**src/rtl/cmd_scheduler.sv**
```systemverilog
// cmd_scheduler
//   Queues {address, request} commands from the UART command selector,
//   validates them, dispatches each one to the addressed sensor unit, waits
//   for that sensor's done pulse (or a timeout) and sends the response bytes
//   (status, data) through the UART transmitter handshake.
//
//   Build option: define CMD_SCHED_ECHO_EN to prefix every response with an
//   echo of the received address byte (3-byte response instead of 2).
//
// Ports:
//   i_Clock         system clock
//   i_Rst           asynchronous reset, active-high
//   i_Cmd_Valid     one-cycle command pulse; i_Address/i_Request valid with it
//   i_Address       sensor address
//   i_Request       request code
//   o_Sensor_Start  one-hot, single-cycle start to the addressed sensor
//   o_Sensor_Req    request code, held from start until done/timeout
//   i_Sensor_Done   per-sensor one-cycle done pulse
//   i_Sensor_Data   shared sensor result, sampled with the selected done
//   o_Tx_Start      one-cycle start pulse to the UART TX
//   o_Tx_Byte       byte to transmit, held until i_Tx_Done
//   i_Tx_Busy       TX is sending
//   i_Tx_Done       one-cycle pulse at the end of a byte
//   o_Busy          high whenever the scheduler is not idle
//   o_Overflow      sticky: a command was dropped on a full queue
module cmd_scheduler #(
  parameter int unsigned N_SENSORS      = 8,
  parameter int unsigned MAX_REQ        = 7,
  parameter int unsigned FIFO_DEPTH     = 4,
  parameter int unsigned TIMEOUT_CYCLES = 50000000
) (
  input  logic                 i_Clock,
  input  logic                 i_Rst,
  input  logic                 i_Cmd_Valid,
  input  logic [7:0]           i_Address,
  input  logic [7:0]           i_Request,
  output logic [N_SENSORS-1:0] o_Sensor_Start,
  output logic [7:0]           o_Sensor_Req,
  input  logic [N_SENSORS-1:0] i_Sensor_Done,
  input  logic [7:0]           i_Sensor_Data,
  output logic                 o_Tx_Start,
  output logic [7:0]           o_Tx_Byte,
  input  logic                 i_Tx_Busy,
  input  logic                 i_Tx_Done,
  output logic                 o_Busy,
  output logic                 o_Overflow
);

  localparam int unsigned AW = (FIFO_DEPTH > 1) ? $clog2(FIFO_DEPTH) : 1;
  localparam int unsigned CW = (TIMEOUT_CYCLES > 1) ? $clog2(TIMEOUT_CYCLES) : 1;

  localparam logic [7:0] STAT_OK       = 8'h1F;
  localparam logic [7:0] STAT_BAD_ADDR = 8'hE0;
  localparam logic [7:0] STAT_BAD_REQ  = 8'hE1;
  localparam logic [7:0] STAT_TIMEOUT  = 8'hE2;

  typedef enum logic [3:0] {
    S_IDLE,
    S_POP,
    S_START,
    S_WAIT,
    S_RESP_ADDR,
    S_WAIT_ADDR,
    S_RESP_STAT,
    S_WAIT_STAT,
    S_RESP_DATA,
    S_WAIT_DATA
  } state_t;

`ifdef CMD_SCHED_ECHO_EN
  localparam state_t S_FIRST_RESP = S_RESP_ADDR;
`else
  localparam state_t S_FIRST_RESP = S_RESP_STAT;
`endif

  state_t r_state, w_state_nxt;

  // Command queue
  logic [15:0]   r_mem [FIFO_DEPTH];
  logic [AW-1:0] r_wr, r_rd;
  logic [AW:0]   r_count;
  logic          r_overflow;
  logic          w_full, w_empty, w_push, w_pop;
  logic [7:0]    w_head_addr, w_head_req;

  // Active command and response
  logic [7:0]    r_addr, r_req, r_status, r_data;
  logic [CW-1:0] r_cnt;
  logic [N_SENSORS-1:0] w_sel;
  logic          w_done, w_timeout;
  logic          w_cmd_load, w_resp_load;
  logic [7:0]    w_status_nxt, w_data_nxt;

  assign w_full      = (r_count == (AW+1)'(FIFO_DEPTH));
  assign w_empty     = (r_count == '0);
  assign w_pop       = (r_state == S_POP);
  // A full queue still accepts when the head leaves in the same cycle.
  assign w_push      = i_Cmd_Valid && (!w_full || w_pop);
  assign w_head_addr = r_mem[r_rd][15:8];
  assign w_head_req  = r_mem[r_rd][7:0];

  always_ff @(posedge i_Clock) begin
    if (w_push) r_mem[r_wr] <= {i_Address, i_Request};
  end

  always_ff @(posedge i_Clock or posedge i_Rst) begin
    if (i_Rst) begin
      r_wr       <= '0;
      r_rd       <= '0;
      r_count    <= '0;
      r_overflow <= 1'b0;
    end else begin
      if (w_push) r_wr <= r_wr + AW'(1);
      if (w_pop)  r_rd <= r_rd + AW'(1);
      case ({w_push, w_pop})
        2'b10:   r_count <= r_count + (AW+1)'(1);
        2'b01:   r_count <= r_count - (AW+1)'(1);
        default: r_count <= r_count;
      endcase
      if (i_Cmd_Valid && w_full && !w_pop) r_overflow <= 1'b1;
    end
  end

  // One-hot decode of the active address; only this sensor's done counts.
  always_comb begin
    w_sel = '0;
    for (int unsigned i = 0; i < N_SENSORS; i++) begin
      if (r_addr == 8'(i)) w_sel[i] = 1'b1;
    end
  end

  assign w_done    = |(i_Sensor_Done & w_sel);
  assign w_timeout = (r_cnt == CW'(TIMEOUT_CYCLES - 1));

  always_ff @(posedge i_Clock or posedge i_Rst) begin
    if (i_Rst) r_state <= S_IDLE;
    else       r_state <= w_state_nxt;
  end

  always_comb begin
    w_state_nxt    = r_state;
    w_cmd_load     = 1'b0;
    w_resp_load    = 1'b0;
    w_status_nxt   = '0;
    w_data_nxt     = '0;
    o_Sensor_Start = '0;
    o_Sensor_Req   = '0;
    o_Tx_Start     = 1'b0;
    o_Tx_Byte      = '0;
    case (r_state)
      S_IDLE: begin
        if (!w_empty) w_state_nxt = S_POP;
      end
      S_POP: begin
        w_cmd_load = 1'b1;
        if ({1'b0, w_head_addr} >= 9'(N_SENSORS)) begin
          w_resp_load  = 1'b1;
          w_status_nxt = STAT_BAD_ADDR;
          w_state_nxt  = S_FIRST_RESP;
        end else if (w_head_req == '0 || {1'b0, w_head_req} > 9'(MAX_REQ)) begin
          w_resp_load  = 1'b1;
          w_status_nxt = STAT_BAD_REQ;
          w_state_nxt  = S_FIRST_RESP;
        end else begin
          w_state_nxt = S_START;
        end
      end
      S_START: begin
        o_Sensor_Start = w_sel;
        o_Sensor_Req   = r_req;
        w_state_nxt    = S_WAIT;
      end
      S_WAIT: begin
        o_Sensor_Req = r_req;
        if (w_done) begin
          w_resp_load  = 1'b1;
          w_status_nxt = STAT_OK;
          w_data_nxt   = i_Sensor_Data;
          w_state_nxt  = S_FIRST_RESP;
        end else if (w_timeout) begin
          w_resp_load  = 1'b1;
          w_status_nxt = STAT_TIMEOUT;
          w_state_nxt  = S_FIRST_RESP;
        end
      end
`ifdef CMD_SCHED_ECHO_EN
      S_RESP_ADDR: begin
        o_Tx_Byte = r_addr;
        if (!i_Tx_Busy) begin
          o_Tx_Start  = 1'b1;
          w_state_nxt = S_WAIT_ADDR;
        end
      end
      S_WAIT_ADDR: begin
        o_Tx_Byte = r_addr;
        if (i_Tx_Done) w_state_nxt = S_RESP_STAT;
      end
`endif
      S_RESP_STAT: begin
        o_Tx_Byte = r_status;
        if (!i_Tx_Busy) begin
          o_Tx_Start  = 1'b1;
          w_state_nxt = S_WAIT_STAT;
        end
      end
      S_WAIT_STAT: begin
        o_Tx_Byte = r_status;
        if (i_Tx_Done) w_state_nxt = S_RESP_DATA;
      end
      S_RESP_DATA: begin
        o_Tx_Byte = r_data;
        if (!i_Tx_Busy) begin
          o_Tx_Start  = 1'b1;
          w_state_nxt = S_WAIT_DATA;
        end
      end
      S_WAIT_DATA: begin
        o_Tx_Byte = r_data;
        if (i_Tx_Done) w_state_nxt = S_IDLE;
      end
      default: w_state_nxt = S_IDLE;
    endcase
  end

  always_ff @(posedge i_Clock or posedge i_Rst) begin
    if (i_Rst) begin
      r_addr   <= '0;
      r_req    <= '0;
      r_status <= '0;
      r_data   <= '0;
      r_cnt    <= '0;
    end else begin
      if (w_cmd_load) begin
        r_addr <= w_head_addr;
        r_req  <= w_head_req;
      end
      if (w_resp_load) begin
        r_status <= w_status_nxt;
        r_data   <= w_data_nxt;
      end
      if (r_state == S_START)     r_cnt <= '0;
      else if (r_state == S_WAIT) r_cnt <= r_cnt + CW'(1);
    end
  end

  assign o_Busy     = (r_state != S_IDLE);
  assign o_Overflow = r_overflow;

endmodule
```
**config.mk**
```make
export PLATFORM = ihp-sg13g2
export DESIGN_NAME = cmd_scheduler
export DESIGN_NICKNAME = d
export VERILOG_FILES = /design/src/rtl/cmd_scheduler.sv
export SDC_FILE = /design/constraint.sdc
export NUM_CORES = 1
export LEC_CHECK = 0
export BUFFER_PORTS_ARGS = -buffer_cell sg13g2_buf_2
export CAP_MARGIN = 20
export CORE_MARGIN = 24
export CORE_UTILIZATION = 40
export DETAILED_ROUTE_END_ITERATION = 16
export GPL_TIMING_DRIVEN = 0
export SLEW_MARGIN = 20
export SYNTH_ARGS = -nofsm -noshare
export SYNTH_HDL_FRONTEND = slang
export SYNTH_SLANG_ARGS = --single-unit
```
**constraint.sdc**
```tcl
create_clock -name i_Clock -period 4.2 [get_ports i_Clock]
set_input_delay 0.84 -clock i_Clock [delete_from_list [all_inputs] [get_ports i_Clock]]
set_output_delay 0.84 -clock i_Clock [all_outputs]
set_load 0.01 [all_outputs]
```
# After elaboration in Yosys (flattened, before gate mapping)
# Memory sizes are Yosys's and may differ from the RTL's.
# Cells that the tools add are included.
# word_totals
regBits,70
ramBits,64
inputBits,37
output_inout_bits,27
elab_cells,104
n_memories,1
# mem_list
name,words,width,rd,rd_clocked_by_memory_dff,wr,line_no,source
r_mem,4,16,1,0,1,79,logic [15:0] r_mem [FIFO_DEPTH];
# op_classes
n_addsub,5
order_cmp,2
n_eq_ne,24
mux,41
n_bitwise,1
n_reduce_logical,20
# ops
op,count
8-bit 2-to-1 mux,8
26-bit 2-to-1 mux,2
8-bit by 3-bit == test with 1-bit output (second input constant),4
4-bit one-hot mux with 8 select lines,1
8-bit one-hot mux with 2 select lines,2
4-bit 2-to-1 mux,7
26-bit by 1-bit adder with 26-bit output (second input constant),1
26-bit == test (second input constant),1
1-bit 2-to-1 mux,17
8-bit by 2-bit == test with 1-bit output (second input constant),2
8-bit zero test,2
2-bit != test (second input constant),5
8-bit AND,1
4-bit by 2-bit == test with 1-bit output (second input constant),2
4-bit by 3-bit == test with 1-bit output (second input constant),2
4-bit == test (second input constant),2
8-bit by 1-bit == test with 1-bit output (second input constant),1
8-bit by 4-bit greater-or-equal comparator with 1-bit output (second input constant),1
8-bit by 3-bit > comparator with 1-bit output (second input constant),1
2-bit OR reduction,4
8-bit OR reduction,1
3-bit 2-to-1 mux,2
3-bit one-hot mux with 2 select lines,1
6-bit AND reduction,1
16 further kinds,22

# Longest topological paths before layout
# Gate-level depths: netlist of the first run.
# depth
ltp_word,6
mapped_depth,9
ltp_nobuf,6

# Worst setup path after synthesis of the first run
# Ideal clock, no wire load.
# synth_timing
path_kind,input to output
from,in i_Tx_Busy
to,out o_Tx_Start
t_arrival_ns,0.985
required_time_ns,3.360
slack_ns,2.375
stages,1
path_cell_list,nor3_1
# synth_between
elab_chain_cells,2
# synth_rtl
element,line_no,source
"start, declared",43,"input logic i_Tx_Busy,"
1-bit 2-to-1 mux,"201, 212",
1-bit 2-to-1 mux,n/a,
"end, declared",41,"output logic o_Tx_Start,"
# Every way passes these cells.

# Worst setup path after layout of the first run
# layout_timing
from,reg r_rd[0]
to,reg r_data[7]
# layout_between
elab_chain_cells,6
word_cells_on_any_way,8
# layout_rtl
element,line_no,source
"start, declared",80,"logic [AW-1:0] r_wr, r_rd;"
"start signal, assigned",114,if (w_pop) r_rd <= r_rd + AW'(1);
memory read 4 x 16 bit (*),n/a,
8-bit by 3-bit > comparator with 1-bit output or 8-bit zero test (tied branches),160,"end else if (w_head_req == '0 || {1'b0, w_head_req} > 9'(MAX_REQ)) begin"
1-bit logical OR,160,
1-bit 2-to-1 mux,160,
1-bit 2-to-1 mux (*),156,"if ({1'b0, w_head_addr} >= 9'(N_SENSORS)) begin"
1-bit one-hot mux with 2 select lines (*),150,case (r_state)
"end signal, assigned",239,r_data <= w_data_nxt;
"end, declared",87,"logic [7:0] r_addr, r_req, r_status, r_data;"
# Mark *: on every way between the ends. The rest lies on a longest branch, timed or not.
# A chain may end at the register's enable or synchronous reset.

==> flow_metrics.env, run 1 <==
export IMPL_critPathKind="reg2reg"
export IMPL_worst_slew_pin_slew_ns=0.4395
export IMPL_p_comb_frac=0.251
export IMPL_switching_share=0.2316
export IMPL_ys_ff_latch=130
export IMPL_final_seq_area_um2=6369
export IMPL_grt_usage=0.06317
export IMPL_yosysTopAreaCellShare=0.5478
export IMPL_syn_inst=567
export IMPL_rsz0062_at_grt="false"
export IMPL_drt_pass1_iter_count=4
export IMPL_hold_buffers=0
export IMPL_die_h_um=218.5
export IMPL_routed_wl_um=22170
export IMPL_yosysSeqAreaShare=0.5478
export IMPL_critPathLaunch="r_rd[0]$_DFFE_PP0P_"
export IMPL_violations="fanout limit"
export IMPL_cts_sinks=130
export IMPL_fmax_mhz=359.8
export IMPL_grt_pass1_wl_um=34980
export IMPL_fillCellCount=1527
export IMPL_grt_overflow=0
export IMPL_regToRegStartpoint="r_rd[0]$_DFFE_PP0P_"
export IMPL_cts_setup_buffers=0
export IMPL_fin_util=0.5085
export IMPL_crit_fanout=8
export IMPL_p_int_uw=4259
export IMPL_hold_viol=0
export IMPL_post_route_period_util=0.6617
export IMPL_finalSetupViolCount=0
export IMPL_power_density_nw_per_um2=384.8
export IMPL_power_switching_uw=1284
export IMPL_multiInputGateArea_um2=4663
export IMPL_synth_common_cells="dfrbpq_1 (130), mux2_1 (96), inv_1 (47)"
export IMPL_synth_most_common_cell="dfrbpq_1"
export IMPL_taps=0
export IMPL_drtIter0Drc=225
export IMPL_first_global_vias=5070
export IMPL_worst_r2r_endpoint="r_data[7]$_DFFE_PP0P_"
export IMPL_yosys_area_top_type="dfrbpq_1"
export IMPL_cts_tree="done"
export IMPL_cp_slowest_cell="nor4_1"
export IMPL_p_leak_uw=0.9785
export IMPL_yosys_top_cells_area="dfrbpq_1 (55%), mux2_1 (15%), mux4_1 (5.9%)"
export IMPL_arrival_ns=3.01
export IMPL_ant_nets=0
export IMPL_coreArea_um2=28340
export IMPL_max_slew_margin=0.8247
export IMPL_ios=64
export IMPL_insertion_delay_ns=0.37
export IMPL_cpMostUsedCell="buf_1"
export IMPL_die_area_um2=47740
export IMPL_ir_drop_v=0.004326
export IMPL_portBuffers=63
export IMPL_total_power_uw=5545
export IMPL_hp_class="reg2reg"
export IMPL_crit_chain="buf_4, buf_1, buf_4, buf_1, mux4_1, nor4_1, a21o_1, o21ai_1, buf_2, buf_1, o21ai_1"
export IMPL_antenna_found_initial=0
export IMPL_crit_required_ns=4.43
export IMPL_cts_buffer_depth=3
export IMPL_synth_area_per_cell_um2=20.51
export IMPL_cp_end_kind="flip-flop"
export IMPL_setup_tns_ns=0
export IMPL_grt_max_degree=17
export IMPL_start_kind="flip-flop"
export IMPL_r2r_setup_slack_ns=1.42
export IMPL_ys_warnings_count=1
export IMPL_wire_per_inst_um=28.53
export IMPL_viasPerCell=6.010
export IMPL_syn_area_um2=11630
export IMPL_maxSlewViolCount=0
export IMPL_cp_endpoint="r_data[7]$_DFFE_PP0P_"
export IMPL_cts_resized=0
export IMPL_drv_fanout=1
export IMPL_drive_gt1_frac=0.1725
export IMPL_worst_setup_hold_path_clk_slew_ns=0.02
export IMPL_num_rows=44
export IMPL_fp_dieW_um=218.5
export IMPL_min_period_ns=2.779
export IMPL_p_seq_frac=0.462
export IMPL_remaining_drc_errors=0
export IMPL_critPathMaxStageDelay_ns=0.39
export IMPL_area_growth_pct=23.94
export IMPL_cts_made_buffers=49
export IMPL_clockRootBuffer="buf_8"
export IMPL_status="complete, but fails checks"
export IMPL_place_gp_congestion=0.5059
export IMPL_r2r_cells=11
export IMPL_htreeDepth=5
export IMPL_synth_cell_types=33
export IMPL_synth_ff_type="dfrbpq_1"
export IMPL_vias=4670
export IMPL_insertedDiodeCount=0
export IMPL_pwr_share_clk=0.287
export IMPL_initial_core_util=0.4102
export IMPL_maxCapViolCount=0
export IMPL_place_hpwl_um=16580
export IMPL_skew_ns=0.01344
export IMPL_finalNetCount=814
## flip-flops by register name, summed over array words and instances (netlist names), 3 cells and up
signal,count
r_addr,8
r_count,3
r_data,8
r_cnt,26
r_state,4
r_status,4
r_req,8
r_mem,64
## per-stage QoR
| step | hold WS (ns) | setup WS (ns) | instances | instance area (um^2) |
|---|---|---|---|---|
| after detailed placement | 0.2774 | 1.353 | 726 | 12890 |
| after global placement | 0.2802 | 1.455 | 693 | 12660 |
| final | 0.2759 | 1.421 | 777 | 14410 |
| after global routing | 0.2982 | 1.141 | 777 | 14410 |
| after floorplan | 0.2636 | 1.998 | 630 | 12080 |
| after CTS | 0.2837 | 1.351 | 777 | 14410 |
## cell usage in the layout, fill, tap and decap left out, types with 11 or more instances in the layout
cell,n
nand4_1,11
buf_1,54
tiehi,64
and2_1,15
nand2_1,38
buf_2,77
a22oi_1,22
buf_8,34
dfrbpq_1,130
nor3_1,13
o21ai_1,32
mux2_1,96
nor2_1,41
buf_16,16
inv_1,49
mux4_1,18
## worst min-delay path by stage
stage,slack (ns),to,startpoint,cells past startpoint
final,0.28,o_Overflow$_DFFE_PP0P_,o_Overflow$_DFFE_PP0P_,2
after global routing,0.30,o_Overflow$_DFFE_PP0P_,o_Overflow$_DFFE_PP0P_,2
after CTS,0.28,o_Overflow$_DFFE_PP0P_,o_Overflow$_DFFE_PP0P_,2
after detailed placement,0.28,o_Overflow$_DFFE_PP0P_,o_Overflow$_DFFE_PP0P_,2
after global placement,0.28,r_cnt[23]$_DFFE_PP0P_,r_cnt[23]$_DFFE_PP0P_,2
after floorplan,0.26,r_status[1]$_DFFE_PP0P_,r_status[1]$_DFFE_PP0P_,2
## final cells by class
class / instances / share of cell area
clock buffer: 49 / 0.1044
buffer: 38 / 0.02304
timing repair buffer: 96 / 0.05628
multi-input combinational: 351 / 0.3236
tie: 64 / 0.03223
clock inverter: 2 / 0.0007555
sequential: 130 / 0.4420
inverter: 47 / 0.01775
## per-layer routing
layer / part of all wire / routed length, um / global-route usage / vias to the layer above
Metal3: 0.41 / 9060 / 0.09430 / 53
Metal4: 0.014 / 312 / 0.001103 / 0
Metal2: 0.58 / 12790 / 0.1651 / 2152
Metal1: - / - / - / 2465
Metal5: 0 / 0 / 0 / -
## worst max-delay path, delay by kind of cell, from the launching register on
family / cells / cell delay (ns)
multiplexers: 1 / 0.37
AO/OA/AOI/OAI: 3 / 0.43
flip-flops: 1 / 0.17
buffers and inverters: 6 / 1.27
AND/OR/NAND/NOR: 1 / 0.39
## kinds of logic (layout without fill, tap and decap cells)
group                  Yosys count  in the layout  synth area share
other                            1             64         0.0006243
flip-flops                     130            130            0.5478
AND/OR/NAND/NOR                159            159            0.1211
XOR/XNOR                         6              6          0.007491
multiplexers                   115            115            0.2105
AO/OA/AOI/OAI                   71             71           0.06189
buffers and inverters           85            232           0.05057
## power by group through the flow
stage,sequential [uW],clock (uW),combinational [uW]
global placement,2560,0,1310
CTS,2570,1600,1410
finish,2560,1590,1390
detailed placement,2580,0,1400
global route,2600,1660,1530
floorplan,2510,0,1040
Power figures use the tool's default switching activity.
==> run 2: changes to the inputs <==
Clock period 4.2 ns to 2.8 ns, I/O delays scaled along.
==> run 2 against run 1 <==
The run still ends with fanout limit unresolved. Worst hold slack unchanged. Sequential cell count unchanged. Non-clock buffer count unchanged. Wire length about the same. Sequential power increased by 50%. Global-route usage unchanged. Highest routed layer unchanged. Cell count unchanged. Critical path depth increased by 1. Clock skew increased by 0.00068 ns. Total power increased by 50%. Critical endpoint unchanged. Critical path type unchanged. Utilization about the same.
==> flow_metrics.env, run 2 (synthesis gave the netlist of run 1 again) <==
export IMPL_drive_gt1_frac=0.1750
export IMPL_critPathLaunch="r_rd[0]$_DFFE_PP0P_"
export IMPL_insertedDiodeCount=0
export IMPL_grt_pass1_wl_um=34990
export IMPL_clockRootBuffer="buf_8"
export IMPL_grt_usage=0.06317
export IMPL_path_buf_inv=6
export IMPL_place_hpwl_um=16580
export IMPL_drtIter0Drc=196
export IMPL_worst_r2r_endpoint="r_data[7]$_DFFE_PP0P_"
export IMPL_cts_sinks=130
export IMPL_ios=64
export IMPL_final_seq_area_um2=6369
export IMPL_viasPerCell=5.981
export IMPL_hp_class="reg2reg"
export IMPL_start_kind="flip-flop"
export IMPL_layout_setup_ws_ns=0.3190
export IMPL_total_power_uw=8319
export IMPL_wire_per_inst_um=28.53
export IMPL_cp_end_kind="flip-flop"
export IMPL_finalNetCount=814
export IMPL_r2r_cells=12
export IMPL_num_rows=44
export IMPL_crit_cells=12
export IMPL_cts_buffer_depth=3
export IMPL_vias=4647
export IMPL_skew_ns=0.01413
export IMPL_die_area_um2=47740
export IMPL_drv_fanout=1
export IMPL_multiInputGateArea_um2=4674
export IMPL_critPathKind="reg2reg"
export IMPL_worst_slew_pin_slew_ns=0.4178
export IMPL_crit_required_ns=3.03
export IMPL_critPathMaxStageDelay_ns=0.36
export IMPL_first_global_vias=5073
export IMPL_crit_fanout=8
export IMPL_area_growth_pct=24.05
export IMPL_regToRegStartpoint="r_rd[0]$_DFFE_PP0P_"
export IMPL_worst_setup_hold_path_clk_slew_ns=0.02
export IMPL_violations="fanout limit"
export IMPL_status="complete, but fails checks"
export IMPL_taps=0
export IMPL_ir_drop_v=0.006479
export IMPL_hold_viol=0
export IMPL_fillCellCount=1527
export IMPL_portBuffers=63
export IMPL_power_density_nw_per_um2=576.8
export IMPL_cts_made_buffers=49
export IMPL_maxCapViolCount=0
export IMPL_maxSlewViolCount=0
export IMPL_crit_chain="buf_4, buf_2, buf_4, buf_1, mux4_1, nor4_1, nor2b_1, a21o_1, o21ai_1, buf_2, buf_1, o21ai_1"
export IMPL_die_h_um=218.5
export IMPL_remaining_drc_errors=0
export IMPL_cts_tree="done"
export IMPL_reg_top3="r_mem (64), r_cnt (26)"
export IMPL_rsz0062_at_grt="false"
export IMPL_largest_register="r_mem"
export IMPL_min_period_ns=2.481
export IMPL_final_cell_mix="dfrbpq_1 (130), mux2_1 (96), buf_2 (78)"
export IMPL_post_route_period_util=0.8861
export IMPL_grt_overflow=0
export IMPL_grt_max_degree=17
export IMPL_fp_dieW_um=218.5
export IMPL_antenna_found_initial=0
export IMPL_place_gp_congestion=0.5059
export IMPL_critical_path_top_delay_family="buffers and inverters"
export IMPL_fmax_mhz=403.1
export IMPL_p_leak_uw=0.9775
export IMPL_cts_setup_buffers=0
export IMPL_final_common_cell="dfrbpq_1"
export IMPL_ant_nets=0
export IMPL_arrival_ns=2.71
export IMPL_insertion_delay_ns=0.37
export IMPL_r2r_setup_slack_ns=0.32
export IMPL_routed_wl_um=22170
export IMPL_cp_endpoint="r_data[7]$_DFFE_PP0P_"
export IMPL_largest_register_ffs=64
export IMPL_max_slew_margin=0.8334
export IMPL_htreeDepth=5
export IMPL_finalSetupViolCount=0
export IMPL_hold_ws_ns=0.2759
export IMPL_coreArea_um2=28340
export IMPL_place_worst_setup_slack_ns=-0.04719
export IMPL_drt_pass1_iter_count=4
export IMPL_cp_slowest_cell="mux4_1"
export IMPL_initial_core_util=0.4102
## run 2: cell count changes in the layout (fill, tap and decap cells not counted)
| cell | delta |
|---|---|
| buf_1 | -1 |
| buf_2 | +1 |
| nor4_1 | -1 |
| nor4_2 | +1 |
## run 2: worst register-to-register path, stage by stage (launching register included)
cell,delay (ns)
dfrbpq_1,0.17
buf_4,0.10
buf_2,0.22
buf_4,0.18
buf_1,0.35
mux4_1,0.37
nor4_1,0.16
nor2b_1,0.20
a21o_1,0.17
o21ai_1,0.06
buf_2,0.09
buf_1,0.15
o21ai_1,0.13
## run 2: what timing repair did
item | in CTS | in global routing
gates resized for setup | 1 | 1
hold buffers | 0 | 0
setup endpoints to repair | 8 | 8
## run 2: worst min path at each step
stage,cells past startpoint,from,to,slack (ns)
after floorplan,2,r_status[1]$_DFFE_PP0P_,r_status[1]$_DFFE_PP0P_,0.26
after global placement,2,r_cnt[23]$_DFFE_PP0P_,r_cnt[23]$_DFFE_PP0P_,0.28
after detailed placement,2,o_Overflow$_DFFE_PP0P_,o_Overflow$_DFFE_PP0P_,0.28
after CTS,2,o_Overflow$_DFFE_PP0P_,o_Overflow$_DFFE_PP0P_,0.28
after global routing,2,o_Overflow$_DFFE_PP0P_,o_Overflow$_DFFE_PP0P_,0.30
final,2,o_Overflow$_DFFE_PP0P_,o_Overflow$_DFFE_PP0P_,0.28
## run 2: area by class of cell
type                    count  share of cell area
plain buffers              38             0.02302
clock buffers              49              0.1043
clock inverters             2           0.0007548
inverters                  47             0.01774
multi-input cells         351              0.3241
flip-flops and latches    130              0.4416
tie cells                  64             0.03221
repair buffers             96             0.05636
## run 2: routing by layer
layer / GRT usage / up-vias / wire [um]
Metal5: 0 / - / 0
Metal4: 0.001103 / 0 / 294
Metal3: 0.09430 / 48 / 9035
Metal2: 0.1651 / 2135 / 12840
Metal1: - / 2464 / -
## run 2: through the flow
stage | util | TNS, ns | cells | instance area (um^2)
floorplan | - | 0 | 630 | 12080
global placement | 0.4465 | 0 | 693 | 12660
detailed placement | 0.4550 | -0.2135 | 726 | 12890
CTS | 0.5088 | 0 | 777 | 14420
global route | 0.5089 | 0 | 777 | 14420
finish | 0.5089 | 0 | 777 | 14420
## run 2: where the power goes
group	total (uW)	switching (uW)	internal, uW
Sequential	3840	265	3580
Clock	2380	689	1690
Combinational	2090	974	1120
Total	8320	1930	6390
==> run 3: changes to the inputs <==
Settings changed: BUFFER_PORTS_ARGS -buffer_cell sg13g2_buf_2 to not set, CELL_PAD_IN_SITES_DETAIL_PLACEMENT set to 1, CELL_PAD_IN_SITES_GLOBAL_PLACEMENT set to 1, DONT_BUFFER_PORTS set to 1, PLACE_DENSITY_LB_ADDON set to 0.1.
Clock period 2.8 ns to 2.34 ns, I/O delays scaled along.
==> run 3 against run 2 <==
Worst hold slack lost 0.071 ns. Register-to-register slack got worse by 0.09 ns. The flow still finishes with violations (fanout limit). Clock skew shrank 0.0060 ns. Sequential power rose by 20%. Utilization is 1.9 points lower. Worst setup slack worse by 0.13 ns. Critical path type is now reg2out. Wire length grew 1.8%.
==> flow_metrics.env, run 3 (synthesis gave the netlist of run 1 again) <==
export IMPL_largest_register_ffs=64
export IMPL_htreeDepth=5
export IMPL_fp_dieW_um=218.5
export IMPL_hp_class="in2reg"
export IMPL_status="complete, but fails checks"
export IMPL_first_global_vias=4936
export IMPL_fillCellCount=1769
export IMPL_insertedDiodeCount=0
export IMPL_multiInputGateArea_um2=4674
export IMPL_remaining_drc_errors=0
export IMPL_cts_setup_buffers=0
export IMPL_die_h_um=218.5
export IMPL_wire_per_inst_um=31.57
export IMPL_final_seq_area_um2=6369
export IMPL_start_kind="flip-flop"
export IMPL_area_growth_pct=19.30
export IMPL_hold_viol=0
export IMPL_antenna_found_initial=0
export IMPL_drt_pass1_iter_count=4
export IMPL_maxSlewViolCount=0
export IMPL_initial_core_util=0.4102
export IMPL_p_leak_uw=0.9373
export IMPL_ir_drop_v=0.007377
export IMPL_largest_register="r_mem"
export IMPL_layout_setup_ws_ns=0.1898
export IMPL_skew_ns=0.008119
export IMPL_cts_sinks=130
export IMPL_cts_buffer_depth=3
export IMPL_vias=4517
export IMPL_power_density_nw_per_um2=712.3
export IMPL_finalSetupViolCount=0
export IMPL_min_period_ns=2.150
export IMPL_num_rows=44
export IMPL_ios=64
export IMPL_path_buf_inv=4
export IMPL_maxCapViolCount=0
export IMPL_insertion_delay_ns=0.37
export IMPL_cpMostUsedCell="buf_1"
export IMPL_grt_overflow=0
export IMPL_place_area_um2=12330
export IMPL_cp_slowest_cell="nor2b_1"
export IMPL_hold_buffers=0
export IMPL_worst_setup_hold_path_clk_slew_ns=0.02
export IMPL_critPathMaxStageDelay_ns=0.22
export IMPL_grt_pass1_wl_um=35250
export IMPL_critical_path_top_delay_family="buffers and inverters"
export IMPL_coreArea_um2=28340
export IMPL_place_worst_setup_slack_ns=-0.5100
export IMPL_final_cell_mix="dfrbpq_1 (130), mux2_1 (96), tiehi (64)"
export IMPL_setup_tns_ns=0
export IMPL_cts_made_buffers=49
export IMPL_crit_fanout=8
export IMPL_fmax_mhz=465.1
export IMPL_drv_fanout=1
export IMPL_drive_gt1_frac=0.1035
export IMPL_cts_resized=4
export IMPL_drtIter0Drc=186
export IMPL_cp_end_kind="output port"
export IMPL_portBuffers=0
export IMPL_final_cell_area_um2=13870
export IMPL_post_route_period_util=0.9189
export IMPL_cts_tree="done"
export IMPL_violations="fanout limit"
export IMPL_ant_nets=0
export IMPL_grt_usage=0.06470
export IMPL_taps=0
export IMPL_place_gp_congestion=0.5119
export IMPL_reg_top3="r_mem (64), r_cnt (26)"
export IMPL_finalNetCount=752
export IMPL_die_area_um2=47740
export IMPL_crit_required_ns=1.87
export IMPL_clockRootBuffer="buf_8"
export IMPL_rsz0062_at_grt="false"
export IMPL_crit_chain="nor2b_1, and2_1, buf_2, buf_1, buf_1, buf_1, and2_1"
export IMPL_grt_max_degree=17
export IMPL_place_hpwl_um=16910
export IMPL_routed_wl_um=22580
export IMPL_viasPerCell=6.317
export IMPL_arrival_ns=1.68
export IMPL_final_common_cell="dfrbpq_1"
export IMPL_max_slew_margin=0.8811
export IMPL_worst_slew_pin_slew_ns=0.2982
export IMPL_critPathKind="reg2out"
## run 3: cell types whose count changed in the layout (fill, tap and decap cells not counted), sizes merged
| cell | previous run | this run |
|---|---|---|
| buf | 183 | 121 |
## run 3: worst register-to-register path, stage by stage (launching register included)
cell and delay [ns]:
dfrbpq_1 0.17, buf_4 0.10, buf_4 0.16, buf_4 0.16, buf_4 0.17, mux4_1 0.29, nor4_1 0.15, nor2b_1 0.19
a21o_1 0.17, o21ai_1 0.06, buf_2 0.09, buf_1 0.15, a21o_1 0.14
## run 3: area by class of cell
cell class	instances	share of cell area
Multi-Input combinational cell	351	0.3370
Inverter	47	0.01844
Timing Repair Buffer	34	0.01884
Clock buffer	49	0.1084
Tie cell	64	0.03349
Sequential cell	130	0.4591
Clock inverter	2	0.0007848
Buffer	38	0.02394
## run 3: layer usage
metal,GRT usage,up-vias,part of all wire,routed length (um)
Metal1,-,2341,-,-
Metal2,0.1663,2136,0.56,12730
Metal3,0.09939,40,0.42,9590
Metal4,0.0003677,0,0.012,260
Metal5,0,-,0,0
## run 3: worst paths after layout
check / start / endpoint / slack (ns) / cells after the start
min in group asynchronous: i_Rst / r_count[2]$_DFFE_PP0P_ / 0.38 / 2
max in group asynchronous: i_Rst / r_req[1]$_DFFE_PP0P_ / 1.24 / 5
hold / removal: i_Sensor_Data[7] / r_data[7]$_DFFE_PP0P_ / 0.20 / 2
hold reg to reg: r_status[1]$_DFFE_PP0P_ / r_status[1]$_DFFE_PP0P_ / 0.29 / 2
setup / recovery: r_state[1]$_DFFE_PP0P_ / o_Sensor_Req[4] / 0.19 / 7
setup reg to reg: r_rd[0]$_DFFE_PP0P_ / r_state[2]$_DFFE_PP0P_ / 0.23 / 12
## run 3: through the flow
stage | cells | util | hold WS (ns) | total power (uW)
global placement | 630 | 0.4264 | 0.2800 | 6908
finish | 715 | 0.4894 | 0.2047 | 9881
CTS | 715 | 0.4892 | 0.1864 | 9967
floorplan | 630 | - | 0.2636 | 6372
global route | 715 | 0.4894 | 0.1800 | 10360
detailed placement | 664 | 0.4351 | 0.2866 | 7082
## run 3: power breakdown
part,switching [uW],internal (uW)
Clock,818,2020
Sequential,321,4280
Combinational,1150,1280
